This run uses the ASAP7 PDK with modified .lib files. The gates' delay, capacitance and power values were changed, so the results differ from those of the original ASAP7. The other PDK files (.lef, .gds, wire RC) are unchanged.

$ cat src/rtl/fp_to_bcd_if.sv
// Handshake and result bundle for the float-to-BCD converter.
// slave: the converter side. master: the FPU result port / consumer side.
interface fp_to_bcd_if #(
  parameter int INT_DIGITS  = 5,
  parameter int FRAC_DIGITS = 4
);
  logic                     i_valid;
  logic                     o_ready;
  logic [31:0]              i_data;
  logic                     o_valid;
  logic                     i_ready;
  logic                     o_sign;
  logic [4*INT_DIGITS-1:0]  o_int_bcd;
  logic [4*FRAC_DIGITS-1:0] o_frac_bcd;
  logic                     o_zero;
  logic                     o_inf;
  logic                     o_nan;
  logic                     o_ovf;

  modport slave (
    input  i_valid, i_data, i_ready,
    output o_ready, o_valid, o_sign, o_int_bcd, o_frac_bcd,
           o_zero, o_inf, o_nan, o_ovf
  );

  modport master (
    output i_valid, i_data, i_ready,
    input  o_ready, o_valid, o_sign, o_int_bcd, o_frac_bcd,
           o_zero, o_inf, o_nan, o_ovf
  );
endinterface

$ cat src/rtl/fp_to_bcd.sv
// IEEE-754 single-precision word to signed BCD digits.
// Iterative: double dabble over the integer bits, then one fraction digit
// per cycle by multiply-by-10. Fraction digits are truncated unless
// FP2BCD_ROUND_EN is defined, which adds a guard digit and a ROUND state.
module fp_to_bcd #(
  parameter int INT_BITS    = 16,
  parameter int INT_DIGITS  = 5,
  parameter int FRAC_BITS   = 24,
  parameter int FRAC_DIGITS = 4
) (
  input logic      i_clk,
  input logic      i_rst,
  fp_to_bcd_if.slave bus
);
  localparam int FW  = INT_BITS + FRAC_BITS;
  localparam int IBW = 4 * INT_DIGITS;
  localparam int FBW = 4 * FRAC_DIGITS;
`ifdef FP2BCD_ROUND_EN
  localparam int NFD = FRAC_DIGITS + 1;
`else
  localparam int NFD = FRAC_DIGITS;
`endif
  localparam logic [7:0] INT_LAST  = 8'(INT_BITS - 1);
  localparam logic [7:0] FRAC_LAST = 8'(NFD - 1);
  localparam logic [7:0] EXP_OVF   = 8'(127 + INT_BITS);

  typedef enum logic [2:0] {
    S_IDLE, S_ALIGN, S_INT, S_FRAC,
`ifdef FP2BCD_ROUND_EN
    S_ROUND,
`endif
    S_DONE
  } state_t;

  state_t               state_q;
  logic                 ready_q, valid_q, sign_q;
  logic                 zero_q, inf_q, nan_q, ovf_q;
  logic [30:0]          data_q;
  logic [INT_BITS-1:0]  int_q;
  logic [FRAC_BITS-1:0] frac_q;
  logic [IBW-1:0]       bcd_q;
  logic [FBW-1:0]       frac_bcd_q;
  logic [7:0]           cnt_q;
  logic [FW-1:0]        fixed_d;
  logic [FRAC_BITS+3:0] prod_d;
  logic [IBW-1:0]       dd_d;
`ifdef FP2BCD_ROUND_EN
  logic [3:0]           guard_q;
  logic [IBW+FBW:0]     inc_d;
`endif

  // {1,mant} * 2^(exp-127) as unsigned INT_BITS.FRAC_BITS, truncated below
  function automatic logic [FW-1:0] align_fixed(input logic [7:0] ex, input logic [22:0] mn);
    logic [FW+23:0] ext;
    int sh;
    ext = {{FW{1'b0}}, 1'b1, mn};
    sh  = int'(ex) - 127 + FRAC_BITS - 23;
    if (sh >= 0) ext = ext << sh;
    else         ext = ext >> (-sh);
    return ext[FW-1:0];
  endfunction

  // double-dabble pre-shift correction: +3 to every nibble >= 5
  function automatic logic [IBW-1:0] dd_adjust(input logic [IBW-1:0] b);
    logic [IBW-1:0] r;
    r = b;
    for (int k = 0; k < INT_DIGITS; k++)
      if (r[4*k +: 4] >= 4'd5) r[4*k +: 4] = r[4*k +: 4] + 4'd3;
    return r;
  endfunction

`ifdef FP2BCD_ROUND_EN
  // decimal +1 ulp across all digits; MSB of the result is the carry out
  function automatic logic [IBW+FBW:0] bcd_inc(input logic [IBW+FBW-1:0] v);
    logic [IBW+FBW-1:0] r;
    logic               c;
    r = v;
    c = 1'b1;
    for (int k = 0; k < INT_DIGITS + FRAC_DIGITS; k++) begin
      if (c) begin
        if (r[4*k +: 4] == 4'd9) r[4*k +: 4] = 4'd0;
        else begin
          r[4*k +: 4] = r[4*k +: 4] + 4'd1;
          c = 1'b0;
        end
      end
    end
    return {c, r};
  endfunction
`endif

  // datapath helpers for the ALIGN, INT, FRAC and ROUND steps
  always_comb begin
    fixed_d = align_fixed(data_q[30:23], data_q[22:0]);
    prod_d  = ({4'd0, frac_q} << 3) + ({4'd0, frac_q} << 1);
    dd_d    = dd_adjust(bcd_q);
`ifdef FP2BCD_ROUND_EN
    inc_d   = bcd_inc({bcd_q, frac_bcd_q});
`endif
  end

  // conversion FSM with registered handshake, flags and digits
  always_ff @(posedge i_clk or posedge i_rst) begin
    if (i_rst) begin
      state_q    <= S_IDLE;
      ready_q    <= 1'b1;
      valid_q    <= 1'b0;
      sign_q     <= 1'b0;
      zero_q     <= 1'b0;
      inf_q      <= 1'b0;
      nan_q      <= 1'b0;
      ovf_q      <= 1'b0;
      data_q     <= '0;
      int_q      <= '0;
      frac_q     <= '0;
      bcd_q      <= '0;
      frac_bcd_q <= '0;
      cnt_q      <= '0;
`ifdef FP2BCD_ROUND_EN
      guard_q    <= '0;
`endif
    end else begin
      case (state_q)
        S_IDLE: begin
          if (bus.i_valid) begin
            data_q  <= bus.i_data[30:0];
            sign_q  <= bus.i_data[31];
            ready_q <= 1'b0;
            zero_q  <= 1'b0;
            inf_q   <= 1'b0;
            nan_q   <= 1'b0;
            ovf_q   <= 1'b0;
            state_q <= S_ALIGN;
          end
        end
        S_ALIGN: begin
          cnt_q <= '0;
          if (data_q[30:23] == 8'd0 || data_q[30:23] == 8'd255) begin
            // specials: digits cleared, one flag set
            zero_q     <= (data_q[30:23] == 8'd0);
            inf_q      <= (data_q[30:23] == 8'd255) && (data_q[22:0] == 23'd0);
            nan_q      <= (data_q[30:23] == 8'd255) && (data_q[22:0] != 23'd0);
            bcd_q      <= '0;
            frac_bcd_q <= '0;
            valid_q    <= 1'b1;
            state_q    <= S_DONE;
          end else if (data_q[30:23] >= EXP_OVF) begin
            ovf_q      <= 1'b1;
            bcd_q      <= {INT_DIGITS{4'h9}};
            frac_bcd_q <= {FRAC_DIGITS{4'h9}};
            valid_q    <= 1'b1;
            state_q    <= S_DONE;
          end else begin
            {int_q, frac_q} <= fixed_d;
            bcd_q      <= '0;
            frac_bcd_q <= '0;
            state_q    <= S_INT;
          end
        end
        S_INT: begin
          {bcd_q, int_q} <= {dd_d, int_q} << 1;
          cnt_q <= cnt_q + 8'd1;
          if (cnt_q == INT_LAST) begin
            cnt_q   <= '0;
            state_q <= S_FRAC;
          end
        end
        S_FRAC: begin
          frac_q <= prod_d[FRAC_BITS-1:0];
          cnt_q  <= cnt_q + 8'd1;
`ifdef FP2BCD_ROUND_EN
          if (cnt_q == FRAC_LAST) guard_q <= prod_d[FRAC_BITS +: 4];
          else frac_bcd_q <= FBW'({frac_bcd_q, prod_d[FRAC_BITS +: 4]});
          if (cnt_q == FRAC_LAST) state_q <= S_ROUND;
`else
          frac_bcd_q <= FBW'({frac_bcd_q, prod_d[FRAC_BITS +: 4]});
          if (cnt_q == FRAC_LAST) begin
            valid_q <= 1'b1;
            state_q <= S_DONE;
          end
`endif
        end
`ifdef FP2BCD_ROUND_EN
        S_ROUND: begin
          if (guard_q >= 4'd5) begin
            if (inc_d[IBW+FBW]) begin
              ovf_q      <= 1'b1;
              bcd_q      <= {INT_DIGITS{4'h9}};
              frac_bcd_q <= {FRAC_DIGITS{4'h9}};
            end else begin
              {bcd_q, frac_bcd_q} <= inc_d[IBW+FBW-1:0];
            end
          end
          valid_q <= 1'b1;
          state_q <= S_DONE;
        end
`endif
        S_DONE: begin
          if (bus.i_ready) begin
            valid_q <= 1'b0;
            ready_q <= 1'b1;
            state_q <= S_IDLE;
          end
        end
        default: state_q <= S_IDLE;
      endcase
    end
  end

  assign bus.o_ready    = ready_q;
  assign bus.o_valid    = valid_q;
  assign bus.o_sign     = sign_q;
  assign bus.o_int_bcd  = bcd_q;
  assign bus.o_frac_bcd = frac_bcd_q;
  assign bus.o_zero     = zero_q;
  assign bus.o_inf      = inf_q;
  assign bus.o_nan      = nan_q;
  assign bus.o_ovf      = ovf_q;
endmodule

$ cat src/flat_wrapper.sv
// flat-port wrapper written by rule: the top's interface ports become plain ports
module fp_to_bcd_flat 
#(
  parameter int INT_BITS    = 16,
  parameter int INT_DIGITS  = 5,
  parameter int FRAC_BITS   = 24,
  parameter int FRAC_DIGITS = 4
)
  (i_clk, i_rst, bus_i_valid, bus_i_data, bus_i_ready, bus_o_ready, bus_o_valid, bus_o_sign, bus_o_int_bcd, bus_o_frac_bcd, bus_o_zero, bus_o_inf, bus_o_nan, bus_o_ovf);
  fp_to_bcd_if #(.INT_DIGITS(INT_DIGITS), .FRAC_DIGITS(FRAC_DIGITS)) bus_i ();
  input logic i_clk;
  input logic i_rst;
  input wire logic [$bits(bus_i.i_valid)-1:0] bus_i_valid;
  input wire logic [$bits(bus_i.i_data)-1:0] bus_i_data;
  input wire logic [$bits(bus_i.i_ready)-1:0] bus_i_ready;
  output wire logic [$bits(bus_i.o_ready)-1:0] bus_o_ready;
  output wire logic [$bits(bus_i.o_valid)-1:0] bus_o_valid;
  output wire logic [$bits(bus_i.o_sign)-1:0] bus_o_sign;
  output wire logic [$bits(bus_i.o_int_bcd)-1:0] bus_o_int_bcd;
  output wire logic [$bits(bus_i.o_frac_bcd)-1:0] bus_o_frac_bcd;
  output wire logic [$bits(bus_i.o_zero)-1:0] bus_o_zero;
  output wire logic [$bits(bus_i.o_inf)-1:0] bus_o_inf;
  output wire logic [$bits(bus_i.o_nan)-1:0] bus_o_nan;
  output wire logic [$bits(bus_i.o_ovf)-1:0] bus_o_ovf;
  assign bus_i.i_valid = bus_i_valid;
  assign bus_i.i_data = bus_i_data;
  assign bus_i.i_ready = bus_i_ready;
  assign bus_o_ready = bus_i.o_ready;
  assign bus_o_valid = bus_i.o_valid;
  assign bus_o_sign = bus_i.o_sign;
  assign bus_o_int_bcd = bus_i.o_int_bcd;
  assign bus_o_frac_bcd = bus_i.o_frac_bcd;
  assign bus_o_zero = bus_i.o_zero;
  assign bus_o_inf = bus_i.o_inf;
  assign bus_o_nan = bus_i.o_nan;
  assign bus_o_ovf = bus_i.o_ovf;
  fp_to_bcd #(.INT_BITS(INT_BITS), .INT_DIGITS(INT_DIGITS), .FRAC_BITS(FRAC_BITS), .FRAC_DIGITS(FRAC_DIGITS)) u_core (.i_clk(i_clk), .i_rst(i_rst), .bus(bus_i));
endmodule
$ cat config.mk
export PLATFORM = asap7
export DESIGN_NAME = fp_to_bcd_flat
export DESIGN_NICKNAME = d
export VERILOG_FILES = /design/src/rtl/fp_to_bcd_if.sv /design/src/rtl/fp_to_bcd.sv /design/src/flat_wrapper.sv
export SDC_FILE = /design/constraint.sdc
export NUM_CORES = 1
export LEC_CHECK = 0
export ABC_AREA = 1
export BC_NLDM_LIB_FILES = /design/modified/asap7sc7p5t_AO_RVT_FF_nldm_211120.lib /design/modified/asap7sc7p5t_INVBUF_RVT_FF_nldm_220122.lib /design/modified/asap7sc7p5t_OA_RVT_FF_nldm_211120.lib /design/modified/asap7sc7p5t_SIMPLE_RVT_FF_nldm_211120.lib /design/modified/asap7sc7p5t_SEQ_RVT_FF_nldm_220123.lib
export BUFFER_PORTS_ARGS = -buffer_cell BUFx4_ASAP7_75t_R
export CELL_PAD_IN_SITES_DETAIL_PLACEMENT = 0
export CELL_PAD_IN_SITES_GLOBAL_PLACEMENT = 2
export CORE_ASPECT_RATIO = 2
export CORE_MARGIN = 1
export CORE_UTILIZATION = 35
export CORNER = BC
export CTS_BUF_LIST = BUFx4_ASAP7_75t_R
export DETAILED_ROUTE_END_ITERATION = 16
export PLACE_DENSITY = 0.8
export REMOVE_ABC_BUFFERS = 1
export SLEW_MARGIN = 20
export SYNTH_ARGS = -nofsm -noshare
export SYNTH_HDL_FRONTEND = slang
export SYNTH_SLANG_ARGS = --single-unit
export TNS_END_PERCENT = 100
$ cat constraint.sdc
# times in ps, capacitances in fF
create_clock -name i_clk -period 337 [get_ports i_clk]
set_clock_uncertainty 15 [all_clocks]
set_input_delay 67.4 -clock i_clk [delete_from_list [all_inputs] [get_ports i_clk]]
set_output_delay 67.4 -clock i_clk [all_outputs]
set_load 0.5 [all_outputs]
$ cat asap7_excerpts/config.mk
# From asap7/config.mk (excerpt)
# A value set with ?= is a default, which the design's own settings replace.
export DONT_USE_CELLS          = *x1p*_ASAP7* *xp*_ASAP7*
export DONT_USE_CELLS          += SDF* ICG*
export IO_PLACER_H             ?= M4
export IO_PLACER_V             ?= M5
export PLACE_DENSITY ?= 0.60
export MIN_ROUTING_LAYER       ?= M2
export MIN_CLK_ROUTING_LAYER   ?= M4
export MAX_ROUTING_LAYER       ?= M7
$ cat asap7_excerpts/tech.lef
# From asap7/lef/asap7_tech_1x_201209.lef (excerpt)
LAYER M2
  TYPE ROUTING ;
  DIRECTION HORIZONTAL ;
  WIDTH 0.018 ;
  PITCH 0.045 0.036 ;
END M2
LAYER M3
  TYPE ROUTING ;
  DIRECTION VERTICAL ;
  PITCH 0.036 ;
  WIDTH 0.018 ;
END M3
LAYER M4
  TYPE ROUTING ;
  DIRECTION HORIZONTAL ;
  PITCH 0.048 ;
  WIDTH 0.024 ;
END M4
LAYER M5
  TYPE ROUTING ;
  DIRECTION VERTICAL ;
  PITCH 0.048 ;
  WIDTH 0.024 ;
END M5
LAYER M6
  TYPE ROUTING ;
  DIRECTION HORIZONTAL ;
  PITCH 0.064 ;
  WIDTH 0.032 ;
END M6
LAYER M7
  TYPE ROUTING ;
  DIRECTION VERTICAL ;
  PITCH 0.064 ;
  WIDTH 0.032 ;
  TYPE ROUTING ;
  DIRECTION VERTICAL ;
END M7
# From asap7/lef/asap7sc7p5t_28_R_1x_220121a.lef (excerpt)
SITE asap7sc7p5t
  CLASS CORE ;
  SIZE 0.054 BY 0.270 ;
END asap7sc7p5t
$ cat asap7_excerpts/setRC.tcl
# From asap7/setRC.tcl (excerpt)
# Resistance in kohm and capacitance in fF, per um of wire. Final timing uses extracted values instead.
set_layer_rc -layer M2 -resistance 4.62311E-02 -capacitance 1.84542E-01
set_layer_rc -layer M3 -resistance 3.63251E-02 -capacitance 1.53955E-01
set_layer_rc -layer M4 -resistance 2.03083E-02 -capacitance 1.89434E-01
set_layer_rc -layer M5 -resistance 1.93005E-02 -capacitance 1.71593E-01
set_layer_rc -layer M6 -resistance 1.18619E-02 -capacitance 1.76146E-01
set_layer_rc -layer M7 -resistance 1.25311E-02 -capacitance 1.47030E-01
set_wire_rc -signal -resistance 3.23151E-02 -capacitance 1.73323E-01
set_wire_rc -clock -resistance 5.13971E-02 -capacitance 1.44549E-01
$ cat asap7_excerpts/modified/cells.lib
/* Modified .lib (not the original ASAP7 values) */
/* Excerpt of the modified library that the flow read. It holds, for a selection of cell families,
   the type with the most total area after synthesis of the first run. Some cells of the worst setup
   path after synthesis of the first run are included. Delay tables are given for some arcs of that
   path, cut to the rows and columns near its slews and loads. The other tables are samples, cut to
   their first index points. All files have the units and conditions of the first. Everything else
   is left out. */
/* /design/modified/asap7sc7p5t_AO_RVT_FF_nldm_211120.lib (modified) */
library (asap7sc7p5t_AO_RVT_FF_nldm_211120) {
  delay_model : table_lookup;
  capacitive_load_unit (1,ff);
  leakage_power_unit : "1pW";
  time_unit : "1ps";
  voltage_unit : "1V";
  input_threshold_pct_fall : 50;
  input_threshold_pct_rise : 50;
  nom_voltage : 0.77;
  output_threshold_pct_fall : 50;
  output_threshold_pct_rise : 50;
  slew_lower_threshold_pct_fall : 10;
  slew_lower_threshold_pct_rise : 10;
  slew_upper_threshold_pct_fall : 90;
  slew_upper_threshold_pct_rise : 90;
  lu_table_template (delay_template_7x7_x1) {
    variable_1 : input_net_transition;
    variable_2 : total_output_net_capacitance;
  }
  cell (AO21x1_ASAP7_75t_R) {
    area : 0.08748;
    leakage_power () {
      value : 60.6912;
    }
    pin (Y) {
      direction : output;
      function : "(A1 * A2) + (B)";
    }
    pin (A1) {
      direction : input;
      capacitance : 0.465006;
    }
    pin (A2) {
      direction : input;
      capacitance : 0.47563;
    }
    pin (B) {
      direction : input;
      capacitance : 0.475847;
    }
  }
  cell (AOI21x1_ASAP7_75t_R) {
    area : 0.11664;
    pin (Y) {
      direction : output;
      function : "(!A1 * !B) + (!A2 * !B)";
      timing () {
        related_pin : "A2";
        timing_sense : negative_unate;
        timing_type : combinational;
        cell_rise (delay_template_7x7_x1) {
          index_1 ("5, 10");
          index_2 ("0.36, 0.72, 1.44");
          values ( \
            "6.48666, 7.42443, 9.24918", \
            "7.61024, 8.59995, 10.4495" \
          );
        }
      }
    }
    pin (A1) {
      direction : input;
      capacitance : 0.929842;
    }
    pin (A2) {
      direction : input;
      capacitance : 0.817327;
    }
    pin (B) {
      direction : input;
      capacitance : 0.931215;
    }
  }
}
/* /design/modified/asap7sc7p5t_INVBUF_RVT_FF_nldm_220122.lib (modified) */
library (asap7sc7p5t_INVBUF_RVT_FF_nldm_211120) {
  lu_table_template (delay_template_7x7_x1) {
    variable_1 : input_net_transition;
    variable_2 : total_output_net_capacitance;
  }
  cell (BUFx2_ASAP7_75t_R) {
    area : 0.0729;
    leakage_power () {
      value : 56.5361;
    }
    pin (Y) {
      direction : output;
      function : "A";
    }
    pin (A) {
      direction : input;
      capacitance : 0.617435;
    }
  }
  cell (BUFx3_ASAP7_75t_R) {
    area : 0.08748;
    pin (Y) {
      direction : output;
      function : "A";
      timing () {
        related_pin : "A";
        timing_sense : positive_unate;
        timing_type : combinational;
        cell_rise (delay_template_7x7_x1) {
          index_1 ("10, 20");
          index_2 ("5.76, 11.52");
          values ( \
            "11.3052, 14.7018", \
            "13.0524, 16.4214" \
          );
        }
      }
    }
    pin (A) {
      direction : input;
      capacitance : 0.742059;
    }
  }
  cell (INVx1_ASAP7_75t_R) {
    area : 0.04374;
    leakage_power () {
      value : 15.3296;
    }
    pin (Y) {
      direction : output;
      function : "!A";
    }
    pin (A) {
      direction : input;
      capacitance : 0.629019;
    }
  }
  cell (INVx2_ASAP7_75t_R) {
    area : 0.05832;
    pin (Y) {
      direction : output;
      function : "!A";
      timing () {
        related_pin : "A";
        timing_sense : negative_unate;
        timing_type : combinational;
        cell_fall (delay_template_7x7_x1) {
          index_1 ("20, 40");
          index_2 ("1.44, 2.88");
          values ( \
            "7.09812, 9.94411", \
            "8.90792, 12.7541" \
          );
        }
      }
    }
    pin (A) {
      direction : input;
      capacitance : 1.21481;
    }
  }
}
/* /design/modified/asap7sc7p5t_OA_RVT_FF_nldm_211120.lib (modified) */
library (asap7sc7p5t_OA_RVT_FF_nldm_211120) {
  lu_table_template (delay_template_7x7_x1) {
    variable_1 : input_net_transition;
    variable_2 : total_output_net_capacitance;
  }
  power_lut_template (power_template_7x7_x1) {
    variable_1 : input_transition_time;
    variable_2 : total_output_net_capacitance;
  }
  cell (OAI21x1_ASAP7_75t_R) {
    area : 0.11664;
    leakage_power () {
      value : 87.9116;
    }
    pin (Y) {
      direction : output;
      function : "(!A1 * !A2) + (!B)";
      timing () {
        related_pin : "A1";
        timing_sense : negative_unate;
        timing_type : combinational;
        cell_rise (delay_template_7x7_x1) {
          index_1 ("5, 10");
          index_2 ("0.72, 1.44");
          values ( \
            "6.25176, 7.82283", \
            "7.48621, 9.03263" \
          );
        }
      }
      internal_power () {
        related_pin : "B";
        when : "(!A1 * A2)";
        rise_power (power_template_7x7_x1) {
          index_1 ("5, 10, 20");
          index_2 ("0.72, 1.44");
          values ( \
            "0.605247, 0.61695", \
            "0.591226, 0.598288", \
            "0.591393, 0.596753" \
          );
        }
      }
    }
    pin (A1) {
      direction : input;
      capacitance : 1.22682;
    }
    pin (A2) {
      direction : input;
      capacitance : 1.06813;
    }
    pin (B) {
      direction : input;
      capacitance : 1.3651;
    }
  }
}
/* /design/modified/asap7sc7p5t_SIMPLE_RVT_FF_nldm_211120.lib (modified) */
library (asap7sc7p5t_SIMPLE_RVT_FF_nldm_250407) {
  lu_table_template (delay_template_7x7) {
    variable_1 : input_net_transition;
    variable_2 : total_output_net_capacitance;
  }
  power_lut_template (power_template_7x7) {
    variable_1 : input_transition_time;
    variable_2 : total_output_net_capacitance;
  }
  cell (AND3x1_ASAP7_75t_R) {
    area : 0.08748;
    cell_leakage_power : 58.0341;
    leakage_power () {
      value : 58.0341;
    }
    pin (Y) {
      direction : output;
      function : "(A * B * C)";
    }
    pin (A) {
      direction : input;
      capacitance : 0.56839;
    }
    pin (B) {
      direction : input;
      capacitance : 0.532829;
    }
    pin (C) {
      direction : input;
      capacitance : 0.561513;
    }
  }
  cell (AND4x1_ASAP7_75t_R) {
    area : 0.10206;
    pin (Y) {
      direction : output;
      function : "(A * B * C * D)";
      timing () {
        related_pin : "A";
        timing_sense : positive_unate;
        timing_type : combinational;
        cell_rise (delay_template_7x7) {
          index_1 ("10, 20");
          index_2 ("0.72, 1.44");
          values ( \
            "21.2015, 24.2297", \
            "23.9223, 26.9367" \
          );
        }
      }
    }
    pin (A) {
      direction : input;
      capacitance : 0.572103;
    }
    pin (B) {
      direction : input;
      capacitance : 0.534057;
    }
    pin (C) {
      direction : input;
      capacitance : 0.532537;
    }
    pin (D) {
      direction : input;
      capacitance : 0.548149;
    }
  }
  cell (MAJx2_ASAP7_75t_R) {
    area : 0.13122;
    cell_leakage_power : 67.5153;
    leakage_power () {
      value : 67.5153;
    }
    pin (Y) {
      direction : output;
      function : "(A * B) + (A * C) + (B * C)";
      timing () {
        related_pin : "A";
        timing_sense : positive_unate;
        timing_type : combinational;
        cell_rise (delay_template_7x7) {
          index_1 ("5, 10, 20");
          index_2 ("1.44, 2.88, 5.76");
          values ( \
            "9.88002, 11.4086, 14.0235", \
            "10.7387, 12.2649, 14.8735", \
            "12.4373, 13.959, 16.5615" \
          );
        }
      }
    }
    pin (A) {
      direction : input;
      capacitance : 0.528071;
    }
    pin (B) {
      direction : input;
      capacitance : 1.00056;
    }
    pin (C) {
      direction : input;
      capacitance : 0.861648;
    }
  }
  cell (NAND2x1_ASAP7_75t_R) {
    area : 0.08748;
    cell_leakage_power : 34.3207;
    leakage_power () {
      value : 34.3207;
    }
    pin (Y) {
      direction : output;
      function : "(!A) + (!B)";
      timing () {
        related_pin : "A";
        timing_sense : negative_unate;
        timing_type : combinational;
        cell_fall (delay_template_7x7) {
          index_1 ("10, 20, 40");
          index_2 ("1.44, 2.88");
          values ( \
            "8.51966, 11.6126", \
            "9.93433, 13.4647", \
            "11.847, 16.1016" \
          );
        }
      }
    }
    pin (A) {
      direction : input;
      capacitance : 0.981872;
    }
    pin (B) {
      direction : input;
      capacitance : 0.9833;
    }
  }
  cell (NOR2x1_ASAP7_75t_R) {
    area : 0.08748;
    cell_leakage_power : 34.4047;
    leakage_power () {
      value : 34.4047;
    }
    pin (Y) {
      direction : output;
      function : "(!A * !B)";
      timing () {
        related_pin : "B";
        timing_sense : negative_unate;
        timing_type : combinational;
        cell_fall (delay_template_7x7) {
          index_1 ("10, 20, 40");
          index_2 ("0.72, 1.44, 2.88");
          values ( \
            "4.75281, 6.07845, 8.42806", \
            "5.90289, 7.65576, 10.4589", \
            "7.44785, 9.72632, 13.405" \
          );
        }
      }
      internal_power () {
        related_pin : "B";
        rise_power (power_template_7x7) {
          index_1 ("5, 10");
          index_2 ("0.72, 1.44");
          values ( \
            "0.850854, 0.870518", \
            "0.828992, 0.845299" \
          );
        }
      }
    }
    pin (A) {
      direction : input;
      capacitance : 1.04586;
    }
    pin (B) {
      direction : input;
      capacitance : 1.06002;
    }
  }
  cell (OR4x1_ASAP7_75t_R) {
    area : 0.10206;
    cell_leakage_power : 65.5585;
    leakage_power () {
      value : 65.5585;
    }
    pin (Y) {
      direction : output;
      function : "(A) + (B) + (C) + (D)";
      timing () {
        related_pin : "A";
        timing_sense : positive_unate;
        timing_type : combinational;
        cell_rise (delay_template_7x7) {
          index_1 ("5, 10");
          index_2 ("0.72, 1.44");
          values ( \
            "6.44422, 7.77478", \
            "7.36499, 8.69715" \
          );
        }
      }
    }
    pin (A) {
      direction : input;
      capacitance : 0.650361;
    }
    pin (B) {
      direction : input;
      capacitance : 0.607509;
    }
    pin (C) {
      direction : input;
      capacitance : 0.606211;
    }
    pin (D) {
      direction : input;
      capacitance : 0.624139;
    }
  }
  cell (TIEHIx1_ASAP7_75t_R) {
    area : 0.04374;
    cell_leakage_power : 0.467017;
    leakage_power () {
      value : 0.467017;
    }
    pin (H) {
      direction : output;
      function : "1";
    }
  }
  cell (XOR2x2_ASAP7_75t_R) {
    area : 0.16038;
    cell_leakage_power : 130.908;
    leakage_power () {
      value : 130.908;
    }
    pin (Y) {
      direction : output;
      function : "(A * !B) + (!A * B)";
      timing () {
        related_pin : "A";
        timing_sense : non_unate;
        timing_type : combinational;
        cell_rise (delay_template_7x7) {
          index_1 ("5, 10, 20");
          index_2 ("1.44, 2.88");
          values ( \
            "16.4296, 18.2684", \
            "17.4733, 19.315", \
            "19.2883, 21.1315" \
          );
        }
      }
    }
    pin (A) {
      direction : input;
      capacitance : 0.955993;
    }
    pin (B) {
      direction : input;
      capacitance : 1.03847;
    }
  }
}
/* /design/modified/asap7sc7p5t_SEQ_RVT_FF_nldm_220123.lib (modified) */
library (asap7sc7p5t_SEQ_RVT_FF_nldm_220123) {
  lu_table_template (delay_template_7x7) {
    variable_1 : input_net_transition;
    variable_2 : total_output_net_capacitance;
  }
  power_lut_template (passive_power_template_7x1) {
    variable_1 : input_transition_time;
  }
  cell (DFFASRHQNx1_ASAP7_75t_R) {
    area : 0.37908;
    leakage_power () {
      value : 93.4288;
    }
    pin (QN) {
      direction : output;
      function : "IQN";
      timing () {
        related_pin : "CLK";
        timing_sense : non_unate;
        timing_type : rising_edge;
        cell_fall (delay_template_7x7) {
          index_1 ("5, 10");
          index_2 ("2.88, 5.76, 11.52");
          values ( \
            "29.9242, 36.0895, 46.0324", \
            "30.9085, 37.0719, 47.0145" \
          );
        }
      }
    }
    pin (CLK) {
      direction : input;
      capacitance : 0.432711;
      internal_power () {
        when : "(!D * !RESETN * !SETN * !QN)";
        rise_power (passive_power_template_7x1) {
          index_1 ("5, 10, 20");
          values ( \
            "0.304395, 0.299991, 0.295725" \
          );
        }
      }
    }
    pin (D) {
      direction : input;
      capacitance : 0.536149;
    }
    pin (RESETN) {
      direction : input;
      capacitance : 0.690502;
    }
    pin (SETN) {
      direction : input;
      capacitance : 1.00144;
    }
    ff (IQN,IQNN) {
      clear : "!SETN";
      clocked_on : "CLK";
      next_state : "!D";
      preset : "!RESETN";
    }
  }
}
Results with the modified .lib:
# The excerpt's cells in the synthesized netlist of the first run
[synth_cell_usage] lib_cell="DFFASRHQNx1" n=125 area_um2=47.385
[synth_cell_usage] lib_cell="NOR2x1" n=248 area_um2=21.695
[synth_cell_usage] lib_cell="OAI21x1" n=100 area_um2=11.664
[synth_cell_usage] lib_cell="AO21x1" n=107 area_um2=9.360
[synth_cell_usage] lib_cell="AOI21x1" n=69 area_um2=8.048
[synth_cell_usage] lib_cell="INVx1" n=174 area_um2=7.611
[synth_cell_usage] lib_cell="BUFx2" n=102 area_um2=7.436
[synth_cell_usage] lib_cell="NAND2x1" n=79 area_um2=6.911
[synth_cell_usage] lib_cell="XOR2x2" n=41 area_um2=6.576
[synth_cell_usage] lib_cell="AND3x1" n=42 area_um2=3.674
[synth_cell_usage] lib_cell="OR4x1" n=10 area_um2=1.021
[synth_cell_usage] lib_cell="MAJx2" n=6 area_um2=0.787
[synth_cell_usage] lib_cell="INVx2" n=11 area_um2=0.642
[synth_cell_usage] lib_cell="BUFx3" n=4 area_um2=0.350
[synth_cell_usage] lib_cell="AND4x1" n=2 area_um2=0.204
[synth_cell_usage] lib_cell="TIEHIx1" n=1 area_um2=0.044
[synth_cell_usage] lib_cell="other types (26)" n=357 area_um2=45.490
[synth_cell_usage] lib_cell="total" n=1478 area_um2=178.897

# Cell delays on the worst setup path before layout of the first run
# Ideal clock, no wire load.
[synth_path_start] path_type="register to register" launch_clock_arrival_ps=0.0
[synth_arcs] lib_cell="DFFASRHQNx1" arc="CLK->QN" edges="rise->fall" in_slew_ps=0.0 fanout=4 load_fF=5.01 arc_delay_ps=33.5 t_out_ps=33.5
[synth_arcs] lib_cell="INVx2" arc="A->Y" edges="fall->rise" in_slew_ps=23.6 fanout=10 load_fF=8.52 arc_delay_ps=20.8 t_out_ps=54.3
[synth_arcs] lib_cell="NAND2x1" arc="A->Y" edges="rise->fall" in_slew_ps=29.7 fanout=2 load_fF=2.04 arc_delay_ps=12.5 t_out_ps=66.8
[synth_arcs] lib_cell="NAND2x1" arc="B->Y" edges="fall->rise" in_slew_ps=15.5 fanout=3 load_fF=2.30 arc_delay_ps=14.6 t_out_ps=81.4
[synth_arcs] lib_cell="INVx2" arc="A->Y" edges="rise->fall" in_slew_ps=20.6 fanout=2 load_fF=1.68 arc_delay_ps=7.6 t_out_ps=89.0
[synth_arcs] lib_cell="NOR2x1" arc="B->Y" edges="fall->rise" in_slew_ps=9.0 fanout=2 load_fF=2.07 arc_delay_ps=7.2 t_out_ps=96.3
[synth_arcs] lib_cell="NOR2x1" arc="B->Y" edges="rise->fall" in_slew_ps=10.8 fanout=3 load_fF=2.45 arc_delay_ps=7.9 t_out_ps=104.1
[synth_arcs] lib_cell="INVx2" arc="A->Y" edges="fall->rise" in_slew_ps=11.8 fanout=4 load_fF=2.72 arc_delay_ps=8.8 t_out_ps=113.0
[synth_arcs] lib_cell="BUFx3" arc="A->Y" edges="rise->rise" in_slew_ps=11.0 fanout=10 load_fF=7.78 arc_delay_ps=12.7 t_out_ps=125.6
[synth_arcs] lib_cell="NOR2x1" arc="A->Y" edges="rise->fall" in_slew_ps=11.9 fanout=1 load_fF=0.48 arc_delay_ps=5.5 t_out_ps=131.2
[synth_arcs] lib_cell="AO21x1" arc="B->Y" edges="fall->fall" in_slew_ps=5.5 fanout=2 load_fF=2.04 arc_delay_ps=18.5 t_out_ps=149.7
[synth_arcs] lib_cell="NAND2x1" arc="B->Y" edges="fall->rise" in_slew_ps=13.1 fanout=1 load_fF=0.57 arc_delay_ps=8.3 t_out_ps=158.0
[synth_arcs] lib_cell="AND4x1" arc="A->Y" edges="rise->rise" in_slew_ps=11.2 fanout=1 load_fF=1.06 arc_delay_ps=23.0 t_out_ps=181.0
[synth_arcs] lib_cell="NOR2x1" arc="B->Y" edges="rise->fall" in_slew_ps=13.1 fanout=1 load_fF=0.82 arc_delay_ps=5.3 t_out_ps=186.3
[synth_arcs] lib_cell="AOI21x1" arc="A2->Y" edges="fall->rise" in_slew_ps=6.1 fanout=1 load_fF=0.54 arc_delay_ps=7.2 t_out_ps=193.5
[synth_path_end] arrival_time_ps=193.5 t_required_ps=312.5 setup_slack_ps=119.0

Results with the modified .lib:
==> results.yml, run 1 <==
critical_path:
  r2r_start: "u_core.data_q[24]"
  start_kind: "register"
  critical-path-max-stage-delay_ps: 31
  crit_path_cell_trace: "BUFx6f, NOR2x2, INVx1, NOR2x1, XOR2x2, NOR2x1, NOR2x1, BUFx3, INVx1, BUFx3, NOR2x2, INVx5, OA21x2, OA21x2, OAI21x1"
  worstSetupPathType: "reg -> reg"
  slowest_stage: "XOR2x2"
  crit_required_ps: 348
  r2r_cells: 15
  startpoint: "u_core.data_q[24]"
  cp_common_cell: "NOR2x1"
  cp_max_fo: 30
  worstPathArrival_ps: 303
  setup.worst_path.end_class: "register"
cells_and_area:
  finalNetCount: 1651
  area_growth_pct: 9.42
  n_antenna_cell: 0
  fillCellCount: 2662
  final_util_pct: 38.6
  stdcell_area_um2: 196
  drive_above_1_share_pct: 23.4
clock_tree:
  cts-root-buf: "BUFx4"
  cts_max_level: 4
  cts_tree: "done"
  hold_buffers: 0
  clkTransAtPathRegs_ps: 11
  insertion_delay_ps: 38
  cts_buffer_depth: 2
  cts_sinks: 125
  cts_made_buffers: 17
  cts_resized: 0
  cts_setup_buffers: 0
yosys:
  yosysTopAreaCell: "DFFASRHQNx1"
  synth.yosys.seq_area_share_pct: 26.5
  syn-cell-area_um2: 179
  synthCells: 1478
  synthMostInstantiatedCell: "NOR2x1"
  synth.distinct_cells: 42
  synthTopCellsByArea: "DFFASRHQNx1 26%, NOR2x1 12%, NOR3x1 8.5%, OAI21x1 6.5%, AO21x1 5.2%"
  yosys.area.top_type_share_pct: 26.5
  ys_ff_latch: 125
  syn-mean-instance-area_um2: 0.121
  synth_commonest_cells: "248 x NOR2x1, 174 x INVx1, 125 x DFFASRHQNx1"
  synth-main-ff-cell: "DFFASRHQNx1"
  yosysWarnings: 1
  async_reset_ff_share_pct: 100
detailed_routing:
  num_vias: 12800
  first_iter_violations: 247
  drtPass1Iterations: 6
  wirelength_mm: 4.27
  route.detailed.drc: 0
  routed_via_density: 6.89
  ant_nets: 0
  wire_per_inst_um: 2.29
die:
  initial_core_util_pct: 35.2
  num_rows: 118
  ioPinCount: 79
  coreArea_um2: 508
  dieWidth_um: 18.0
  dieArea_um2: 611
  die_h_um: 34.0
timing:
  worst_slack_ps: 45.6
  slew_viol_final: 0
  min_period_ps: 291
  finalCritPeriodShare_pct: 86.5
  fmax_mhz: 3430
  hold_viol: 0
  rsz0062_at_grt: "false"
  worstMarginPinSlew_ps: 121
  finalSetupViolCount: 0
  relSlewSlack_pct: 62.2
placement:
  place_area_um2: 193
  portBuffers: 78
  place_ws_ps: 60.7
  dp_hpwl_mm: 3.45
  place.gp.congestion: 0.591
grt:
  grt_pass1_wl_mm: 6.55
  grt_usage_pct: 8.48
  grt_pass1_vias: 11600
  grt_overflow_total: 0
  grt_max_degree: 50
flow_run:
  cap_viol_max_count: 0
hold_path:
  hp-class: "reg -> reg"
  hold_start: "u_core.bus.o_frac_bcd[11]"
  holdPathStages: 1
status:
  status: "finished, final reports clean"
flip-flops by register name (all words and copies together), names as in the netlist:
name,count
u_core.bus.o_valid,1
u_core.bus.o_ready,1
u_core.bus.o_zero,1
u_core.bus.o_ovf,1
u_core.cnt_q,8
u_core.data_q,31
u_core.bus.o_int_bcd,20
u_core.bus.o_sign,1
u_core.int_q,16
u_core.frac_q,24
u_core.bus.o_inf,1
u_core.bus.o_frac_bcd,16
u_core.bus.o_nan,1
u_core.state_q,3
area by class of cell:
class / instances / area [µm²] / share of cell area, %
clock buffers: 19 / 1.94 / 0.991
clock inverters: 13 / 1.05 / 0.536
inverters: 194 / 9.03 / 4.61
multi-input cells: 1043 / 113 / 57.8
flip-flops and latches: 125 / 47.4 / 24.2
well taps: 236 / 6.88 / 3.52
tie cells: 125 / 5.47 / 2.79
repair buffers: 108 / 10.8 / 5.53
worst max-delay path: cells and delay by family, from the launching register on:
| family | cells | cell delay [ps] |
|---|---|---|
| buf+inv | 6 | 86 |
| simple gates | 5 | 51 |
| xor+xnor | 1 | 31 |
| compound gates | 3 | 32 |
| flops | 1 | 30 |
through the flow:
stage / std cells / hold WS (ps) / TNS, ps
2_1_floorplan: 1487 / 8.91 / -8976
3_3_place_gp: 1831 / 10.3 / 0
3_5_place_dp: 1831 / 10.6 / 0
4_1_cts: 1863 / 10.7 / 0
5_1_grt: 1863 / 11.4 / 0
6_report: 1863 / 10.7 / 0
cells by family (layout without fill, tap and decap cells):
logic type	count (synthesis)	count (layout)	synth area share [%]
AOI/OAI and AO/OA	445	445	27.4
and+or+nand+nor	544	544	31.1
DFF	125	125	26.5
buffers and inverters	309	334	10.2
xor gates and xnor gates	47	47	4.22
other	1	125	0.0244
adders and majority gates	7	7	0.554
worst paths after layout:
check | end | slack, ps
min in group asynchronous | u_core.data_q[21] | 49
worst max register to register | u_core.int_q[9] | 46
worst min-delay path | u_core.bus.o_frac_bcd[11] | 11
worst max-delay path | u_core.int_q[9] | 46
worst min register to register | u_core.bus.o_frac_bcd[11] | 11
max in group asynchronous | u_core.bus.o_frac_bcd[2] | 202
placed cells by master (no fill, tap or decap), drive strengths merged, types with 7 or more instances in the layout:
cell type / Yosys / routed
NOR3: 95 / 95
AND2: 37 / 37
OAI21: 100 / 100
AO32: 22 / 22
OA22: 14 / 14
AO221: 16 / 16
BUF: 115 / 127
XOR2: 42 / 42
NAND2: 82 / 82
AO21: 107 / 107
NOR2: 257 / 257
AND3: 42 / 42
OR2: 11 / 11
OA21: 85 / 85
AOI21: 69 / 69
DFFASRHQN: 125 / 125
AOI22: 7 / 7
OA211: 12 / 12
INV: 194 / 207
OR4: 10 / 10
TIEHI: 1 / 125
layer usage:
layer / GRT usage [%] / up-vias / wire length [µm]
M1: - / 5033 / -
M2: 19.2 / 7303 / 1670
M3: 18.9 / 468 / 2330
M4: 1.53 / 40 / 223
M5: 1.14 / 0 / 41
M6: 0 / 0 / 0
M7: 0 / - / 0
Power of run 1 is left out: the tool's default activity adds up to more than one toggle a clock period on the data nets, which glitch-free logic cannot reach.
==> run 2, diff against run 1 <==
--- a/config.mk
+++ b/config.mk
@@ -5,7 +5,6 @@
 export SDC_FILE = /design/constraint.sdc
 export NUM_CORES = 1
 export LEC_CHECK = 0
-export ABC_AREA = 1
 export BC_NLDM_LIB_FILES = /design/modified/asap7sc7p5t_AO_RVT_FF_nldm_211120.lib /design/modified/asap7sc7p5t_INVBUF_RVT_FF_nldm_220122.lib /design/modified/asap7sc7p5t_OA_RVT_FF_nldm_211120.lib /design/modified/asap7sc7p5t_SIMPLE_RVT_FF_nldm_211120.lib /design/modified/asap7sc7p5t_SEQ_RVT_FF_nldm_220123.lib
 export BUFFER_PORTS_ARGS = -buffer_cell BUFx4_ASAP7_75t_R
 export CELL_PAD_IN_SITES_DETAIL_PLACEMENT = 0
Results with the modified .lib:
==> run 2 against run 1 <==
Effect of this change: hold slack got worse by 2.1 ps; critical path depth down 4; non-clock buffer count decreased by 7; clock-buffer cell count is 1 higher; global-route usage up 0.54 points; largest cell class unchanged; routed wire length rose by 1.8%; flip-flop and latch count is the same; register-to-register slack is essentially flat; core utilization grew 0.079 points.
==> results.yml, run 2 <==
yosys:
  yosys.area.top_type_share_pct: 28.4
  synthCells: 1376
  synthMostInstantiatedCell: "AO21x1"
  syn-mean-instance-area_um2: 0.121
  syn-cell-area_um2: 167
  synth_commonest_cells: "148 x AO21x1, 125 x DFFASRHQNx1, 123 x INVx1"
  yosysTopAreaCell: "DFFASRHQNx1"
  synthTopCellsByArea: "DFFASRHQNx1 28%, AO21x1 7.8%, OA211x2 6.3%, OA21x2 6.0%, NAND2x1 5.2%"
  ys_ff_latch: 125
  synth-main-ff-cell: "DFFASRHQNx1"
  yosysWarnings: 1
  synth.yosys.seq_area_share_pct: 28.4
  synth.distinct_cells: 50
  async_reset_ff_share_pct: 100
clock_tree:
  clkTransAtPathRegs_ps: 11
  cts_resized: 0
  cts_tree: "done"
  cts_setup_buffers: 0
  cts_buffer_depth: 2
  cts_max_level: 4
  insertion_delay_ps: 39
  cts_made_buffers: 17
  cts_sinks: 125
  hold_buffers: 0
  cts-root-buf: "BUFx4"
detailed_routing:
  wirelength_mm: 4.34
  num_vias: 13500
  route.detailed.drc: 0
  wire_per_inst_um: 2.50
  routed_via_density: 7.78
  ant_nets: 0
  first_iter_violations: 383
  drtPass1Iterations: 4
timing:
  relSlewSlack_pct: 60.2
  worst_slack_ps: 45.4
  hold_viol: 0
  finalCritPeriodShare_pct: 86.5
  fmax_mhz: 3430
  min_period_ps: 292
  slew_viol_final: 0
  finalSetupViolCount: 0
  rsz0062_at_grt: "false"
  worstMarginPinSlew_ps: 128
cells_and_area:
  stdcell_area_um2: 183
  regArea_um2: 47.4
  multiInputGateArea_um2: 105
  drive_above_1_share_pct: 33.3
  stdcell_count: 1737
  finalNetCount: 1533
  layout_commonest_cell: "AO21x1"
  largest_reg_flops: 31
  n_antenna_cell: 0
  layout_common_cells: "148 x AO21x1, 125 x DFFASRHQNx1, 125 x TIEHIx1, 122 x INVx1, 100 x NAND2x1"
  fillCellCount: 2456
  area_growth_pct: 9.72
  top_register: "u_core.data_q"
critical_path:
  worstPathArrival_ps: 308
  crit_required_ps: 353
  worstSetupPathType: "reg -> reg"
  cp_max_fo: 88
  setup.worst_path.end_class: "register"
  start_kind: "register"
hold_path:
  hp-class: "reg -> reg"
die:
  initial_core_util_pct: 35.2
  coreArea_um2: 474
  dieArea_um2: 573
  ioPinCount: 79
  die_h_um: 32.9
  num_rows: 114
  dieWidth_um: 17.4
grt:
  grt_util_m4_pct: 1.74
  grt_pass1_wl_mm: 6.61
  top_usage_layer: "M2"
  grt_util_m2_pct: 20.2
  grtUsagem3_pct: 19.3
  grt_pass1_vias: 12000
  grt_max_degree: 89
  grt_usage_pct: 9.02
  grt_overflow_total: 0
power_and_ir_drop:
  intPower_mw: 3.97
  p_per_area_nw_per_um2: 37000
  ir_drop_mv: 11.1
  power_switching_mw: 2.81
  seqPwrFrac_pct: 17.8
  power.leakage_nw: 77.1
  pwr-share-comb_pct: 76.2
  swShare_pct: 41.4
  power.share.clock_pct: 6.1
status:
  status: "finished, final reports clean"
placement:
  dp_hpwl_mm: 3.32
  place_area_um2: 180
  portBuffers: 78
  dp.cells: 1705
  place_ws_ps: 64.9
  place.gp.congestion: 0.614
flow_run:
  cap_viol_max_count: 0
## run 2: cell count changes in the layout (fill, tap and decap cells not counted), sizes merged, moves of 33 or more
cell   change
OA211     +78
OR2       +33
INV       -71
AO21      +42
OAI21     -55
NOR2     -222
NOR3      -94
OR3       +90
AOI21     -40
## run 2: layout make-up
type                       count  area share [%]
timing repair buffer         101            5.57
multi-input combinational   1002            57.3
clock inverter                12           0.557
tie                          125            2.99
tap                          228            3.63
clock buffer                  20            1.11
inverter                     124            2.98
sequential                   125            25.9
## run 2: critical path, stage by stage (launching register included)
cell and delay (ps):
DFFASRHQNx1 37, BUFx6f 16, NAND2x1 17, OA211x2 29, OR3x1 15, OA211x2 22, AND2x2 15, AO21x1 16
AO21x1 14, AO32x1 22, OA211x2 18, AO21x1 15
## run 2: per-layer routing
metal / vias to the layer above / part of all wire, % / wire length (µm)
M3: 712 / 53 / 2300
M6: 0 / 0 / 0
M5: 0 / 3.0 / 130
M7: - / 0 / 0
M2: 7698 / 37 / 1610
M1: 5037 / - / -
M4: 72 / 6.8 / 293
## run 2: final timing paths
check	start	to	slack [ps]	cells past startpoint
worst max-delay path	u_core.data_q[23]	u_core.frac_q[17]	45	11
max in group asynchronous	i_rst	u_core.frac_q[7]	191	3
worst min register to register	u_core.int_q[12]	u_core.int_q[13]	9	1
min in group asynchronous	i_rst	u_core.cnt_q[0]	50	2
worst min-delay path	u_core.int_q[12]	u_core.int_q[13]	9	1
worst max register to register	u_core.data_q[23]	u_core.frac_q[17]	45	11
## run 2: power by group through the flow
stage / Clock (mW) / Sequential, mW / Combinational (mW)
final: 0.410 / 1.20 / 5.16
after global routing: 0.437 / 1.23 / 5.32
after CTS: 0.420 / 1.20 / 5.12
after detailed placement: 0 / 1.21 / 5.11
after global placement: 0 / 1.20 / 5.09
after floorplan: 0 / 1.23 / 4.26
## run 2: logic make-up (layout without fill, tap and decap cells)
logic type | count (synthesis) | count (layout) | share of synthesized area (%)
other | 1 | 125 | 0.0262
buffers and inverters | 248 | 257 | 8.74
and+or+nand+nor | 425 | 425 | 22.9
adders and majority gates | 12 | 12 | 0.987
AOI/OAI and AO/OA | 512 | 512 | 33.8
xor gates and xnor gates | 53 | 53 | 5.11
DFF | 125 | 125 | 28.4
## run 2: per-stage QoR
step                setup TNS (ps)  utilization [%]  total power [mW]  hold slack (ps)
floorplan                    -1192                -              5.49             8.87
global placement                 0             38.0              6.29             9.60
detailed placement               0             38.0              6.32             9.90
CTS                              0             38.6              6.74             8.76
global route                     0             38.6              6.99             9.22
finish                           0             38.6              6.77             8.63
No activity file was read; power rests on OpenSTA's default activity.
==> run 3, diff against run 2 <==
--- a/config.mk
+++ b/config.mk
@@ -15,8 +15,7 @@
 export CORNER = BC
 export CTS_BUF_LIST = BUFx4_ASAP7_75t_R
 export DETAILED_ROUTE_END_ITERATION = 16
-export PLACE_DENSITY = 0.8
-export REMOVE_ABC_BUFFERS = 1
+export PLACE_DENSITY = 0.77
 export SLEW_MARGIN = 20
 export SYNTH_ARGS = -nofsm -noshare
 export SYNTH_HDL_FRONTEND = slang
==> constraint.sdc (replaced) <==
# times in ps, capacitances in fF
create_clock -name i_clk -period 270 [get_ports i_clk]
set_clock_uncertainty 15 [all_clocks]
set_input_delay 54 -clock i_clk [delete_from_list [all_inputs] [get_ports i_clk]]
set_output_delay 54 -clock i_clk [all_outputs]
set_load 0.5 [all_outputs]
Results with the modified .lib:
==> run 3 against run 2 <==
Effect of this change: the flow now finishes with violations (setup timing); combinational power grew 31%; largest power group unchanged; cell area grew 2.2%; clock power is 23% higher; die area is the same; flip-flop and latch count is the same; critical endpoint is now u_core.frac_q[3].
==> results.yml, run 3 (synthesis results as in run 2) <==
status:
  status: "finished with violations"
  violations: "setup timing"
timing:
  fmax_mhz: 3680
  worst_slack_ps: -1.66
  finalCritPeriodShare_pct: 101
  rsz0062_at_grt: "false"
  min_period_ps: 272
  hold_viol: 0
  setup_tns_ps: -1.66
  slew_viol_final: 0
  hold-worst-slack_ps: 9.50
  finalSetupViolCount: 1
  worstMarginPinSlew_ps: 102
  relSlewSlack_pct: 68.2
clock_tree:
  cts-root-buf: "BUFx4"
  cts_setup_buffers: 0
  clkTransAtPathRegs_ps: 11
  cts_resized: 0
  cts_made_buffers: 17
  cts_buffer_depth: 2
  hold_buffers: 0
  cts_max_level: 4
  cts_tree: "done"
  insertion_delay_ps: 37
  cts_sinks: 125
detailed_routing:
  wirelength_mm: 4.53
  routed_via_density: 7.80
  wire_per_inst_um: 2.54
  route.m4.wl_um: 300
  num_vias: 13900
  wl_m2_mm: 1.65
  route.m3.wl_mm: 2.47
  ant_nets: 0
  first_iter_violations: 324
  route.detailed.drc: 0
  drtPass1Iterations: 4
power_and_ir_drop:
  power.leakage_nw: 79.5
  p_per_area_nw_per_um2: 46300
  p_total_mw: 8.67
  ir_drop_mv: 10.8
critical_path:
  reg2reg_slack_ps: -2
  setup.worst_path.end_class: "register"
  cp_max_fo: 59
  crit_required_ps: 282
  r2r_cells: 11
  start_kind: "register"
  worstPathArrival_ps: 283
  r2r_end: "u_core.frac_q[3]"
  cp-endpoint: "u_core.frac_q[3]"
  r2r_start: "u_core.data_q[24]"
  worstSetupPathType: "reg -> reg"
  startpoint: "u_core.data_q[24]"
die:
  dieWidth_um: 17.4
  num_rows: 114
  die_h_um: 32.9
  ioPinCount: 79
  coreArea_um2: 474
  initial_core_util_pct: 35.2
  dieArea_um2: 573
cells_and_area:
  top_register: "u_core.data_q"
  final_util_pct: 39.5
  area_growth_pct: 12.1
  n_antenna_cell: 0
  largest_reg_flops: 31
  fillCellCount: 2423
  drive_above_1_share_pct: 35.1
  stdcell_count: 1782
  finalNetCount: 1578
  layout_common_cells: "148 x AO21x1, 125 x DFFASRHQNx1, 125 x TIEHIx1, 124 x INVx1, 100 x NAND2x1"
  layout_commonest_cell: "AO21x1"
grt:
  grt_max_degree: 60
  grt_pass1_wl_mm: 6.78
  grt_usage_pct: 9.32
  grt_pass1_vias: 12200
  grt_overflow_total: 0
placement:
  dp_hpwl_mm: 3.48
  place.gp.congestion: 0.572
  portBuffers: 78
  dp.cells: 1750
flow_run:
  cap_viol_max_count: 0
hold_path:
  hp-class: "reg -> reg"
==> run 3: cell types whose count changed in the layout (fill, tap and decap cells not counted), sizes merged <==
cell,change
BUF,+43
INV,+2
==> run 3: layer usage <==
metal  track usage [%]  vias up  part of all wire (%)
M1                   -     5126                     -
M2                20.5     7971                    36
M3                20.7      730                    55
M4                1.57       75                   6.6
M5                2.06        0                   2.3
M6                   0        0                     0
M7                   0        -                     0
==> run 3: stage by stage <==
step	worst slack [ps]	area (µm²)
6_report	-1.66	187
5_1_grt	2.76	187
4_1_cts	15.1	187
3_5_place_dp	17.1	184
3_3_place_gp	20.1	184
2_1_floorplan	21.5	172
==> run 3: worst min path at each step <==
stage / start / to / slack (ps) / cells past startpoint
6_report: u_core.bus.o_frac_bcd[14] / u_core.bus.o_frac_bcd[14] / 10 / 1
5_1_grt: u_core.bus.o_frac_bcd[14] / u_core.bus.o_frac_bcd[14] / 11 / 1
4_1_cts: u_core.bus.o_frac_bcd[14] / u_core.bus.o_frac_bcd[14] / 10 / 1
3_5_place_dp: u_core.bus.o_frac_bcd[14] / u_core.bus.o_frac_bcd[14] / 10 / 1
3_3_place_gp: u_core.bus.o_frac_bcd[14] / u_core.bus.o_frac_bcd[14] / 10 / 1
2_1_floorplan: u_core.bus.o_frac_bcd[13] / u_core.bus.o_frac_bcd[13] / 9 / 1
==> run 3: layout make-up <==
cell class | count | area (µm²) | share of cell area [%]
multi-input combinational | 1002 | 105 | 56.1
tap | 228 | 6.65 | 3.55
clock buffer | 18 | 1.84 | 0.982
inverter | 124 | 5.45 | 2.92
sequential | 125 | 47.4 | 25.3
clock inverter | 14 | 1.11 | 0.592
tie | 125 | 5.47 | 2.92
timing repair buffer | 146 | 14.3 | 7.62
==> run 3: report_power, final <==
part	total, mW	internal [mW]	switching (mW)	leakage, nW
clock	0.504	0.222	0.281	1.26
sequential	1.39	0.965	0.423	6.90
combinational	6.77	3.92	2.85	71.3
==> run 3: worst max-delay path, cell delays in order (launching register included) <==
cell and delay [ps]:
DFFASRHQNx1 34, BUFx6f 14, OR2x2 20, OA211x2 20, AO21x1 19, AND2x2 17
AO21x1 20, OAI21x1 9, AO32x1 18, AO221x1 21, OA211x2 17, AO21x1 11
